`config.mk`:
```
export PLATFORM = ihp-sg13g2
export DESIGN_NAME = packet_output_scheduler
export DESIGN_NICKNAME = d
export VERILOG_FILES = /design/src/rtl/noc_pkg.sv /design/src/rtl/rr_priority_picker.sv /design/src/rtl/packet_output_scheduler.sv
export SDC_FILE = /design/constraint.sdc
export NUM_CORES = 1
export LEC_CHECK = 0
export ABC_AREA = 1
export BUFFER_PORTS_ARGS = -buffer_cell sg13g2_buf_1
export CORE_UTILIZATION = 45
export CTS_CLUSTER_DIAMETER = 40
export CTS_CLUSTER_SIZE = 4
export DETAILED_ROUTE_END_ITERATION = 12
export PLACE_DENSITY = 0.69
export SLEW_MARGIN = 15
export SYNTH_ARGS = -nofsm -noshare
export SYNTH_HDL_FRONTEND = slang
export SYNTH_HIERARCHICAL = 1
export SYNTH_SLANG_ARGS = --single-unit
```
`constraint.sdc`:
```
create_clock -name clk -period 2.56 [get_ports clk]
set_input_delay 0.128 -clock clk [delete_from_list [all_inputs] [get_ports clk]]
set_output_delay 0.128 -clock clk [all_outputs]
set_load 0.01 [all_outputs]
```
`src/rtl/noc_pkg.sv`:
```
// Shared router definitions: flit type codes, port indices and scheduler state encoding.
package noc_pkg;

  localparam logic [2:0] FLIT_HEADER = 3'b001;
  localparam logic [2:0] FLIT_BODY   = 3'b010;
  localparam logic [2:0] FLIT_TAIL   = 3'b100;

  localparam int PORT_L = 0;
  localparam int PORT_N = 1;
  localparam int PORT_E = 2;

  typedef enum logic {
    IDLE = 1'b0,
    SEND = 1'b1
  } sched_state_e;

  // Index width that stays legal for a single requester.
  function automatic int idx_width(input int n);
    return (n > 1) ? $clog2(n) : 1;
  endfunction

endpackage

```
`src/rtl/rr_priority_picker.sv`:
```
// Round-robin picker: first eligible requester after rr_last, wrapping modulo NUM_REQ.
module rr_priority_picker
  import noc_pkg::*;
#(
  parameter int NUM_REQ = 3,
  localparam int IDX_W = idx_width(NUM_REQ)
) (
  input  logic [NUM_REQ-1:0] eligible,
  input  logic [IDX_W-1:0]   rr_last,
  output logic [NUM_REQ-1:0] winner,
  output logic               valid
);

  always_comb begin
    int idx;
    idx    = 0;
    winner = '0;
    valid  = 1'b0;
    for (int k = 1; k <= NUM_REQ; k++) begin
      idx = (int'(rr_last) + k) % NUM_REQ;
      if (!valid && eligible[idx]) begin
        winner[idx] = 1'b1;
        valid       = 1'b1;
      end
    end
  end

endmodule

```
`src/rtl/packet_output_scheduler.sv`:
```
// Per-output scheduler: round-robin header arbitration, then a crossbar lock held for the
// whole packet with one FIFO read pulse per forwarded flit while downstream is clear.
module packet_output_scheduler
  import noc_pkg::*;
#(
  parameter int NUM_REQ   = 3,
  parameter int LEN_WIDTH = 12,
  localparam int IDX_W = idx_width(NUM_REQ)
) (
  input  logic                           clk,
  input  logic                           rst,
  input  logic [NUM_REQ-1:0]             req,
  input  logic [3*NUM_REQ-1:0]           req_flit_type,
  input  logic [LEN_WIDTH*NUM_REQ-1:0]   req_length,
  input  logic                           dcts,
  output logic [NUM_REQ-1:0]             grant,
  output logic [NUM_REQ-1:0]             sel,
  output logic                           busy,
  output logic                           pkt_done,
  output logic                           len_err,
  output sched_state_e                   dbg_state
);

  // Handshake: a flit is consumed from FIFO i on every clk edge where grant[i]=1; grant
  // rises only while this port owns the lock, req[owner]=1 and dcts=1, with no further hold.

  sched_state_e         state_q, state_d;
  logic [IDX_W-1:0]     owner_q, owner_d;
  logic [IDX_W-1:0]     rr_last_q, rr_last_d;
  logic [NUM_REQ-1:0]   sel_q, sel_d;
  logic                 busy_q, busy_d;
  logic                 pkt_done_q, pkt_done_d;
  logic                 len_err_q, len_err_d;
  logic [LEN_WIDTH-1:0] remaining_q, remaining_d;

  logic [NUM_REQ-1:0]   eligible;
  logic [NUM_REQ-1:0]   pick_onehot;
  logic                 pick_valid;
  logic [IDX_W-1:0]     pick_idx;
  logic [LEN_WIDTH-1:0] pick_len;
  logic [2:0]           own_type;
  logic                 last_flit;

  always_comb begin
    eligible = '0;
    for (int i = 0; i < NUM_REQ; i++) begin
      eligible[i] = req[i] && (req_flit_type[3*i +: 3] == FLIT_HEADER);
    end
  end

  rr_priority_picker #(
    .NUM_REQ (NUM_REQ)
  ) u_picker (
    .eligible (eligible),
    .rr_last  (rr_last_q),
    .winner   (pick_onehot),
    .valid    (pick_valid)
  );

  always_comb begin
    pick_idx = '0;
    pick_len = '0;
    own_type = '0;
    for (int i = 0; i < NUM_REQ; i++) begin
      if (pick_onehot[i]) begin
        pick_idx = IDX_W'(i);
        pick_len = req_length[LEN_WIDTH*i +: LEN_WIDTH];
      end
      if (sel_q[i]) begin
        own_type = req_flit_type[3*i +: 3];
      end
    end
  end

  // Reset also masks grant so no flit leaves during the reset cycle itself.
  always_comb begin
    grant = '0;
    if ((state_q == SEND) && !rst) begin
      grant = sel_q & req & {NUM_REQ{dcts}};
    end
  end

  assign last_flit = (remaining_q == '0) || (own_type == FLIT_TAIL);

  always_comb begin
    state_d     = state_q;
    owner_d     = owner_q;
    rr_last_d   = rr_last_q;
    sel_d       = sel_q;
    busy_d      = busy_q;
    pkt_done_d  = 1'b0;
    len_err_d   = len_err_q;
    remaining_d = remaining_q;
    case (state_q)
      IDLE: begin
        if (pick_valid) begin
          state_d     = SEND;
          owner_d     = pick_idx;
          sel_d       = pick_onehot;
          busy_d      = 1'b1;
          remaining_d = (pick_len == '0) ? '0 : pick_len - LEN_WIDTH'(1);
        end
      end
      SEND: begin
        if (|grant) begin
          if (last_flit) begin
            state_d    = IDLE;
            sel_d      = '0;
            busy_d     = 1'b0;
            rr_last_d  = owner_q;
            pkt_done_d = 1'b1;
            if (own_type != FLIT_TAIL) begin
              len_err_d = 1'b1;
            end
          end else begin
            remaining_d = remaining_q - LEN_WIDTH'(1);
          end
        end
      end
      default: begin
        state_d = IDLE;
        sel_d   = '0;
        busy_d  = 1'b0;
      end
    endcase
  end

  always_ff @(posedge clk) begin
    if (rst) begin
      state_q     <= IDLE;
      owner_q     <= '0;
      rr_last_q   <= IDX_W'(NUM_REQ - 1);
      sel_q       <= '0;
      busy_q      <= 1'b0;
      pkt_done_q  <= 1'b0;
      len_err_q   <= 1'b0;
      remaining_q <= '0;
    end else begin
      state_q     <= state_d;
      owner_q     <= owner_d;
      rr_last_q   <= rr_last_d;
      sel_q       <= sel_d;
      busy_q      <= busy_d;
      pkt_done_q  <= pkt_done_d;
      len_err_q   <= len_err_d;
      remaining_q <= remaining_d;
    end
  end

  assign sel       = sel_q;
  assign busy      = busy_q;
  assign pkt_done  = pkt_done_q;
  assign len_err   = len_err_q;
  assign dbg_state = state_q;

endmodule
```
==> metrics.cfg, run 1 <==
[critical_path]
max_stage_delay_ns = 0.27
path_class = reg -> reg
critPathSlowestCell = dfrbpq_1
crit_path_max_fanout = 7
reg2reg_from = rr_last_q[1]$_SDFFE_PP1P_
worstPathArrival_ns = 2.41
cp-end-kind = flop
crit_chain = xnor2_1 -> buf_1 -> nand2_1 -> nand3_1 -> nand3_1 -> nand2_2 -> buf_1 -> nand2_1 -> nand2_1 -> nor2_2 -> nand2_2 -> nor3_2 -> nand4_1 -> buf_2 -> nor3_2 -> nand4_1 -> buf_1 -> nand3_1 -> a21oi_2
setup.worst_path.start = rr_last_q[1]$_SDFFE_PP1P_
start_kind = flop
reg2reg_slack_ns = 0.23
cp.required_ns = 2.64

[hold_path]
min_path_type = in -> reg
worstHoldStart = rst

[cts]
cts_buffers = 5
clk_path_buf_depth = 2
clk_pin_slew_ns = 0.04
cts_tree = done
cts_max_level = 2
clock_latency_ns = 0.19
cts_num_sinks = 23
hold_buffers = 0
cts_root_buf = buf_4

[global_route]
grt_max_degree = 9
grt-ovfl-total = 0
track_usage = 0.06883
grt_first_pass_wirelength_um = 12500
antenna_found_initial = 0
grt_pass1_vias = 2171

[drt]
drt-total-wl_um = 7645
maxUsedRoutingLayer = Metal4
wl_metal3_um = 3358
vias = 2092
first_pass_iters = 4
wl_metal2_um = 4209
drc = 0
wl_per_cell_um = 20.07
wl_metal4_um = 77
via_per_inst = 5.491
drtIter0Drc = 103
antenna_left = 0

[floorplanning]
die_h_um = 124.3
tap-cell-count = 0
coreArea_um2 = 7720
die_x_um = 124.3
num_rows = 23
io_pins = 61
start_util = 0.4651
die_area_um2 = 15460

[synthesis]
ys_ff_latch = 23
synth_commonest_cells = nand2_1, inv_1, nand3_1
synthFlopType = dfrbpq_1
yosysWarnings = 4
avgSynthCellArea_um2 = 12.60
syn_inst = 285
synth_top_area_frac = 0.3138
ys_seq_area_frac = 0.3138
synth_cell_types = 30
synth_area_leader_cell = dfrbpq_1
synth.area.top_cells = dfrbpq_1, nand2_1, nand3_1
synthMostInstantiatedCell = nand2_1
syn_area_um2 = 3591

[finish]
final_nets = 433
instances_no_fill = 381
drive_gt1_frac = 0.09974
area_delta_synth_final_pct = 19.66
nFillCells = 485
diodes = 0

[placed_design]
dp_slack_ns = -0.04159
gp_congestion = 0.5638
hpwl_um = 6417
port_buffers = 60
place_inst = 373

[timing]
whs_ns = 0.2370
slew_headroom = 0.8609
setup_tns_ns = 0
rsz0062_at_grt = false
final_hold_viol_count = 0
period_share = 0.9121
drv_fanout = 0
min_period_ns = 2.335
drv_slew = 0
fmax_ghz = 0.4283
setup_ws_ns = 0.2250
worst_pin_slew_ns = 0.3488
setup_violations = 0
fin_skew_ns = 0.001220

[power]
ir_drop_mv = 1.581
power.density_nw_per_um2 = 202.6
p_total_uw = 870.6
leakage_nw = 225.0

[status]
outcome = finished clean

[job]
drv_cap = 0

worst max-delay path, delay by kind of cell, from the launching register on:
family / cells / cell delay [ns]
AO/OA/AOI/OAI: 1 / 0.06
XOR/XNOR: 1 / 0.16
buffers and inverters: 4 / 0.53
flip-flops: 1 / 0.27
AND/OR/NAND/NOR: 13 / 1.20
layer usage:
layer	vias up	global-route usage
Metal1	1152	-
Metal2	921	0.1759
Metal3	19	0.1080
Metal4	0	0
Metal5	-	0
through the flow:
stage	cell area, µm²	util
after CTS	4262	0.5521
after floorplan	3750	-
final	4297	0.5565
after global placement	4184	0.5420
after global routing	4297	0.5565
after detailed placement	4184	0.5420
path summary, 6_finish.rpt:
kind / end / depth (start not counted)
worst max register to register: remaining_q[6]$_SDFFE_PP0P_ / 19
worst min register to register: len_err$_SDFFE_PP0P_ / 2
worst min-delay path: rr_last_q[0]$_SDFFE_PP0P_ / 4
worst max-delay path: remaining_q[6]$_SDFFE_PP0P_ / 19
area by class of cell:
class / instances / area, µm² / area share
sequential: 23 / 1127 / 0.2622
clock inverter: 1 / 5.443 / 0.001267
inverter: 31 / 168.7 / 0.03927
tie: 23 / 166.9 / 0.03885
clock buffer: 5 / 72.58 / 0.01689
timing repair buffer: 80 / 582.4 / 0.1356
multi-input combinational: 218 / 2174 / 0.5059
logic make-up after synthesis:
logic type	share of synthesized area
other cells	0.002022
buf+inv	0.08389
flops	0.3138
simple gates	0.3517
compound gates	0.1838
xor+xnor	0.06469
layout by cell type (no fill, tap or decap), drive strengths merged:
| master | count |
|---|---|
| buf | 85 |
| nand2 | 49 |
| inv | 32 |
| nand3 | 30 |
| dfrbpq | 23 |
| tiehi | 23 |
| a21oi | 22 |
| nor2b | 20 |
| nor2 | 20 |
| o21ai | 18 |
| a22oi | 14 |
| xnor2 | 14 |
| nor3 | 9 |
| a221oi | 7 |
| nand2b | 5 |
| nand3b | 3 |
| nand4 | 2 |
| xor2 | 2 |
| nor4 | 1 |
| or3 | 1 |
| and2 | 1 |
report_power, final:
part	switching (mW)	total (mW)	internal (mW)
Clock	0.0784	0.152	0.0732
Combinational	0.118	0.202	0.0838
Sequential	0.00959	0.517	0.507
Total	0.206	0.871	0.664
repair_timing:
| action | CTS | global route |
|---|---|---|
| setup endpoints to repair | 0 | 11 |
| resized for setup | 0 | 3 |
| setup buffers | 0 | 2 |
state kept, by name (all words and copies together), names as in the netlist:
name	cells
pkt_done	1
len_err	1
remaining_q	12
owner_q	2
sel	3
rr_last_q	2
busy	1
dbg_state	1
No activity file was read; power rests on OpenSTA's default activity.
==> inputs of run 2 (changes only) <==
--- a/config.mk
+++ b/config.mk
@@ -6,12 +6,11 @@
 export NUM_CORES = 1
 export LEC_CHECK = 0
 export ABC_AREA = 1
-export BUFFER_PORTS_ARGS = -buffer_cell sg13g2_buf_1
 export CORE_UTILIZATION = 45
 export CTS_CLUSTER_DIAMETER = 40
 export CTS_CLUSTER_SIZE = 4
 export DETAILED_ROUTE_END_ITERATION = 12
-export PLACE_DENSITY = 0.69
+export DONT_BUFFER_PORTS = 1
 export SLEW_MARGIN = 15
 export SYNTH_ARGS = -nofsm -noshare
 export SYNTH_HDL_FRONTEND = slang
==> metrics.cfg, run 2 (synthesized netlist as in run 1, its figures left out) <==
[timing]
slew_headroom = 0.8744  ; +0.01350
fin_skew_ns = 0.005098  ; +0.003878 ns
worst_pin_slew_ns = 0.3149  ; -0.03386 ns
whs_ns = 0.04539  ; -0.1916 ns
drv_fanout = 0  ; unchanged
drv_slew = 0  ; unchanged
final_hold_viol_count = 0  ; unchanged
setup_tns_ns = 0  ; unchanged
fmax_ghz = 0.4280  ; about the same
min_period_ns = 2.336  ; +0.001437 ns
setup_violations = 0  ; unchanged
period_share = 0.9127  ; about the same

[drt]
wl_per_cell_um = 21.93  ; +9.3%
drt-total-wl_um = 7062  ; -7.6%
via_per_inst = 5.857  ; +6.7%
antenna_left = 0  ; unchanged
drc = 0  ; unchanged
first_pass_iters = 4  ; unchanged
drtIter0Drc = 64  ; -38%
vias = 1886  ; -9.8%

[cts]
cts_max_level = 2  ; unchanged
clk_pin_slew_ns = 0.05  ; about the same
cts_num_sinks = 23  ; unchanged
clock_latency_ns = 0.19  ; about the same
cts_buffers = 5  ; unchanged
cts_root_buf = buf_4
cts_tree = done
clk_path_buf_depth = 2  ; unchanged

[power]
ir_drop_mv = 1.286  ; -19%
leakage_nw = 250.0  ; +11%
power_switching_uw = 198.5  ; -3.8%
p_int_uw = 654.7  ; -1.4%
switching_share = 0.2326  ; -0.004473
p_clk_frac = 0.179  ; +0.005
power.density_nw_per_um2 = 219.0  ; +8.1%
p_seq_frac = 0.605  ; +0.012
power_frac_comb = 0.216  ; -0.016

[status]
outcome = finished clean

[critical_path]
start_kind = flop
worstPathArrival_ns = 2.41  ; about the same
cp.required_ns = 2.64  ; about the same
cp-end-kind = flop
path_class = reg -> reg
crit_path_max_fanout = 8  ; +1

[hold_path]
min_path_type = in -> reg

[job]
drv_cap = 0  ; unchanged

[finish]
regMostFlops = remaining_q
final_nets = 374  ; -14%
final_cell_mix = nand2_1, inv_1, nand3_1, tiehi, dfrbpq_1
area_delta_synth_final_pct = 8.540
final_common_cell = nand2_1
multi_input_area_um2 = 2174  ; unchanged
diodes = 0  ; unchanged
largest_reg_flops = 12  ; unchanged
drive_gt1_frac = 0.1273  ; +0.02759
nFillCells = 485  ; unchanged
regArea_um2 = 1129  ; +0.16%

[global_route]
grt_pass1_vias = 1989  ; -8.4%
antenna_found_initial = 0  ; unchanged
grt_max_degree = 9  ; unchanged
grt-ovfl-total = 0  ; unchanged
grt_first_pass_wirelength_um = 11310  ; -9.5%
track_usage = 0.06378  ; -0.005052

[floorplanning]
die_h_um = 124.3  ; unchanged
coreArea_um2 = 7720  ; unchanged
io_pins = 61  ; unchanged
die_x_um = 124.3  ; unchanged
die_area_um2 = 15460  ; unchanged
num_rows = 23  ; unchanged
tap-cell-count = 0  ; unchanged
start_util = 0.4651  ; unchanged

[placed_design]
port_buffers = 0  ; -100%
gp_congestion = 0.5821  ; +3.2%
hpwl_um = 5924  ; -7.7%

-- run 2: cell types whose count changed in the layout (fill, tap and decap cells not counted), sizes merged --
cell         delta
buf            -60
dlygate4sd3     +1
-- run 2: final cells by class --
| type | instances | share of cell area |
|---|---|---|
| Multi-Input combinational cell | 218 | 0.5577 |
| Clock buffer | 5 | 0.01862 |
| Timing Repair Buffer | 21 | 0.04655 |
| Tie cell | 23 | 0.04283 |
| Clock inverter | 1 | 0.001397 |
| Inverter | 31 | 0.04330 |
| Sequential cell | 23 | 0.2896 |
-- run 2: path summary, 6_finish.rpt --
path | from | to | slack, ns | cells after the start
min reg2reg | owner_q[0]$_SDFFE_PP0P_ | owner_q[0]$_SDFFE_PP0P_ | 0.30 | 2
min | rst | rr_last_q[1]$_SDFFE_PP1P_ | 0.05 | 2
max | rr_last_q[1]$_SDFFE_PP1P_ | remaining_q[5]$_SDFFE_PP0P_ | 0.22 | 20
max reg2reg | rr_last_q[1]$_SDFFE_PP1P_ | remaining_q[5]$_SDFFE_PP0P_ | 0.22 | 20
-- run 2: worst max-delay path, cell delays in order (launching register included) --
cell	delay, ns
dfrbpq_1	0.26
xnor2_1	0.17
nand2_1	0.08
nand2_1	0.07
nor2_2	0.08
nand3_1	0.10
nand2_2	0.10
buf_8	0.10
inv_1	0.04
nand3_1	0.04
nand2_1	0.06
nor2_2	0.10
nand2_2	0.09
nor3_2	0.10
nand4_1	0.13
buf_2	0.12
nor3_2	0.10
nand4_1	0.20
buf_2	0.17
nand3_1	0.06
a21oi_1	0.07
-- run 2: per-layer routing --
metal / global-route usage / wire length [µm] / vias up
Metal2: 0.1512 / 3699 / 843
Metal5: 0 / 0 / -
Metal1: - / - / 1031
Metal4: 0 / 104 / 0
Metal3: 0.1089 / 3258 / 12
-- run 2: timing repair --
| action | in CTS | in global routing |
|---|---|---|
| gates resized for setup | 0 | 4 |
| setup buffers | 0 | 3 |
| endpoints found under the hold margin | 7 | 0 |
| hold buffers | 1 | 0 |
| endpoints found under the setup margin | 0 | 11 |
-- run 2: power by group through the flow --
| stage | Sequential, mW | Clock, mW | Combinational, mW |
|---|---|---|---|
| floorplan | 0.522 | 0 | 0.149 |
| global placement | 0.522 | 0 | 0.176 |
| detailed placement | 0.523 | 0 | 0.178 |
| CTS | 0.517 | 0.154 | 0.181 |
| global route | 0.518 | 0.167 | 0.206 |
| finish | 0.517 | 0.153 | 0.184 |
-- run 2: metrics by stage --
stage | utilization | instance area [µm²] | cells | power [mW] | setup WS, ns
6_report | 0.5048 | 3897 | 322 | 0.8534 | 0.2236
5_1_grt | 0.5048 | 3897 | 322 | 0.8906 | -0.03360
4_1_cts | 0.4992 | 3854 | 319 | 0.8518 | 0.07946
3_5_place_dp | 0.4870 | 3759 | 312 | 0.7009 | -0.01678
3_3_place_gp | 0.4870 | 3759 | 312 | 0.6979 | 0.1363
2_1_floorplan | - | 3750 | 307 | 0.6704 | 0.3695
==> inputs of run 3 (changes only) <==
--- a/config.mk
+++ b/config.mk
@@ -6,6 +6,8 @@
 export NUM_CORES = 1
 export LEC_CHECK = 0
 export ABC_AREA = 1
+export CORE_ASPECT_RATIO = 1.5
+export CORE_MARGIN = 24
 export CORE_UTILIZATION = 45
 export CTS_CLUSTER_DIAMETER = 40
 export CTS_CLUSTER_SIZE = 4
==> metrics.cfg, run 3 (synthesized netlist as in run 1, its figures left out) <==
[timing]
setup_violations = 0  ; unchanged
drv_slew = 0  ; unchanged
period_share = 0.8811  ; -0.03161
drv_fanout = 0  ; unchanged
whs_ns = 0.05335  ; +0.007961 ns
fmax_ghz = 0.4434  ; +3.6%
final_hold_viol_count = 0  ; unchanged
fin_skew_ns = 0.006574  ; +0.001476 ns
worst_pin_slew_ns = 0.3412  ; +0.02632 ns
setup_ws_ns = 0.3045  ; +0.08091 ns
slew_headroom = 0.8639  ; -0.01050
min_period_ns = 2.255  ; -0.08091 ns
setup_tns_ns = 0  ; unchanged

[critical_path]
setup.worst_path.start = rr_last_q[0]$_SDFFE_PP0P_
crit_path_max_fanout = 8  ; unchanged
reg2reg_from = rr_last_q[0]$_SDFFE_PP0P_
max_stage_delay_ns = 0.27  ; about the same
cp-endpoint = remaining_q[1]$_SDFFE_PP0P_
crit_chain = xnor2_1 -> nand2_1 -> nand2_1 -> nor2_2 -> nand3_1 -> nand2_2 -> buf_2 -> nand2_1 -> nand2_1 -> nor2_2 -> nand2_2 -> nor3_2 -> nand4_1 -> nor3_2 -> nand4_1 -> buf_1 -> nand3_1 -> a21oi_2
start_kind = flop
cp_top_family = simple AND/OR/NAND/NOR gates
regToRegEndpoint = remaining_q[1]$_SDFFE_PP0P_
crit_cells = 18  ; -10%
crit_top_cell = nand2_1
critPathSlowestCell = dfrbpq_1
worstRegToRegCells = 18  ; -10%
cp.required_ns = 2.63  ; about the same
worstPathArrival_ns = 2.33  ; -0.08 ns
reg2reg_slack_ns = 0.30  ; +0.08 ns
path_class = reg -> reg
crit_buf_inv = 2  ; -2
cp-end-kind = flop

[power]
switching_share = 0.2332  ; +0.0006396
ir_drop_mv = 10.88  ; +750%
p_int_uw = 654.2  ; about the same
p_total_uw = 853.5  ; about the same
power.density_nw_per_um2 = 219.9  ; +0.43%
p_seq_frac = 0.607  ; +0.002
p_clk_frac = 0.177  ; -0.002
power_switching_uw = 199.1  ; +0.28%
leakage_nw = 245.1  ; -2.0%
power_frac_comb = 0.215  ; about the same

[drt]
vias = 1908  ; +1.2%
first_pass_iters = 4  ; unchanged
wl_per_cell_um = 24.66  ; +12%
antenna_left = 0  ; unchanged
drt-total-wl_um = 7964  ; +13%
drc = 0  ; unchanged
drtIter0Drc = 111  ; +73%
via_per_inst = 5.907  ; +0.85%

[global_route]
grt-ovfl-total = 0  ; unchanged
antenna_found_initial = 0  ; unchanged
track_usage = 0.05831  ; -0.005468
grt_first_pass_wirelength_um = 12000  ; +6.1%
grt_pass1_vias = 1836  ; -7.7%
grt_max_degree = 9  ; unchanged

[finish]
instances_no_fill = 323  ; +0.31%
final_common_cell = nand2_1
area_delta_synth_final_pct = 8.085
diodes = 0  ; unchanged
largest_reg_flops = 12  ; unchanged
regMostFlops = remaining_q
final_cell_mix = nand2_1, inv_1, nand3_1, dfrbpq_1, tiehi
final_nets = 375  ; +0.27%
drive_gt1_frac = 0.1176  ; -0.009682

[cts]
cts_num_sinks = 23  ; unchanged
clk_pin_slew_ns = 0.04  ; about the same
cts_buffers = 5  ; unchanged
clock_latency_ns = 0.19  ; about the same
clk_path_buf_depth = 2  ; unchanged
cts_root_buf = buf_4
cts_max_level = 2  ; unchanged
cts_tree = done

[status]
outcome = finished clean

[hold_path]
min_path_type = in -> reg
min_path_cells = 2  ; unchanged

[placed_design]
place_inst = 314  ; +0.64%
port_buffers = 0  ; unchanged
hpwl_um = 6600  ; +11%
dp_slack_ns = 0.08241  ; +0.09919 ns
gp_congestion = 0.5513  ; -5.3%

[floorplanning]
start_util = 0.4681  ; +0.002970
num_rows = 28  ; +22%
die_area_um2 = 19040  ; +23%
coreArea_um2 = 7671  ; -0.63%
io_pins = 61  ; unchanged
die_x_um = 120.9  ; -2.7%
tap-cell-count = 0  ; unchanged
die_h_um = 157.4  ; +27%

[job]
drv_cap = 0  ; unchanged

[run 3: changes by cell type in the layout (fill, tap and decap cells not counted), sizes merged]
cell,change
buf,+1
[run 3: repair_timing]
action,CTS,global route
hold buffers,1,0
hold endpoints to repair,7,0
endpoints found under the setup margin,0,11
resized for setup,0,2
setup buffers,0,2
[run 3: worst min-delay path by stage]
stage,slack [ns],start,to
4_1_cts,0.05,rst,rr_last_q[1]$_SDFFE_PP1P_
2_1_floorplan,0.27,owner_q[0]$_SDFFE_PP0P_,owner_q[0]$_SDFFE_PP0P_
5_1_grt,0.05,rst,rr_last_q[1]$_SDFFE_PP1P_
3_5_place_dp,0.19,rst,sel[1]$_SDFFE_PP0P_
3_3_place_gp,0.19,rst,sel[1]$_SDFFE_PP0P_
6_report,0.05,rst,rr_last_q[1]$_SDFFE_PP1P_
[run 3: area by class of cell]
class,instances,area (µm²)
Clock buffer,5,72.58
Clock inverter,1,5.443
Timing Repair Buffer,22,177.8
Multi-Input combinational cell,218,2163
Tie cell,23,166.9
Sequential cell,23,1127
Fill cell,503,3790
Inverter,31,168.7
[run 3: layer usage]
| metal | up-vias | routed length, µm | share of wire | track usage |
|---|---|---|---|---|
| Metal5 | - | 0 | 0 | 0 |
| Metal4 | 0 | 224 | 0.028 | 0 |
| Metal3 | 39 | 2977 | 0.37 | 0.07663 |
| Metal2 | 835 | 4762 | 0.60 | 0.1676 |
| Metal1 | 1034 | - | - | - |
[run 3: per-stage QoR]
stage | util | instance area, µm²
after floorplan | - | 3750
after global placement | 0.4908 | 3765
after detailed placement | 0.4908 | 3765
after CTS | 0.5031 | 3859
after global routing | 0.5059 | 3881
final | 0.5059 | 3881
[run 3: power by group through the flow]
stage | Clock (mW) | Combinational, mW | Sequential [mW]
CTS | 0.158 | 0.182 | 0.518
global route | 0.167 | 0.207 | 0.519
global placement | 0 | 0.176 | 0.524
floorplan | 0 | 0.149 | 0.522
detailed placement | 0 | 0.179 | 0.524
finish | 0.151 | 0.184 | 0.518
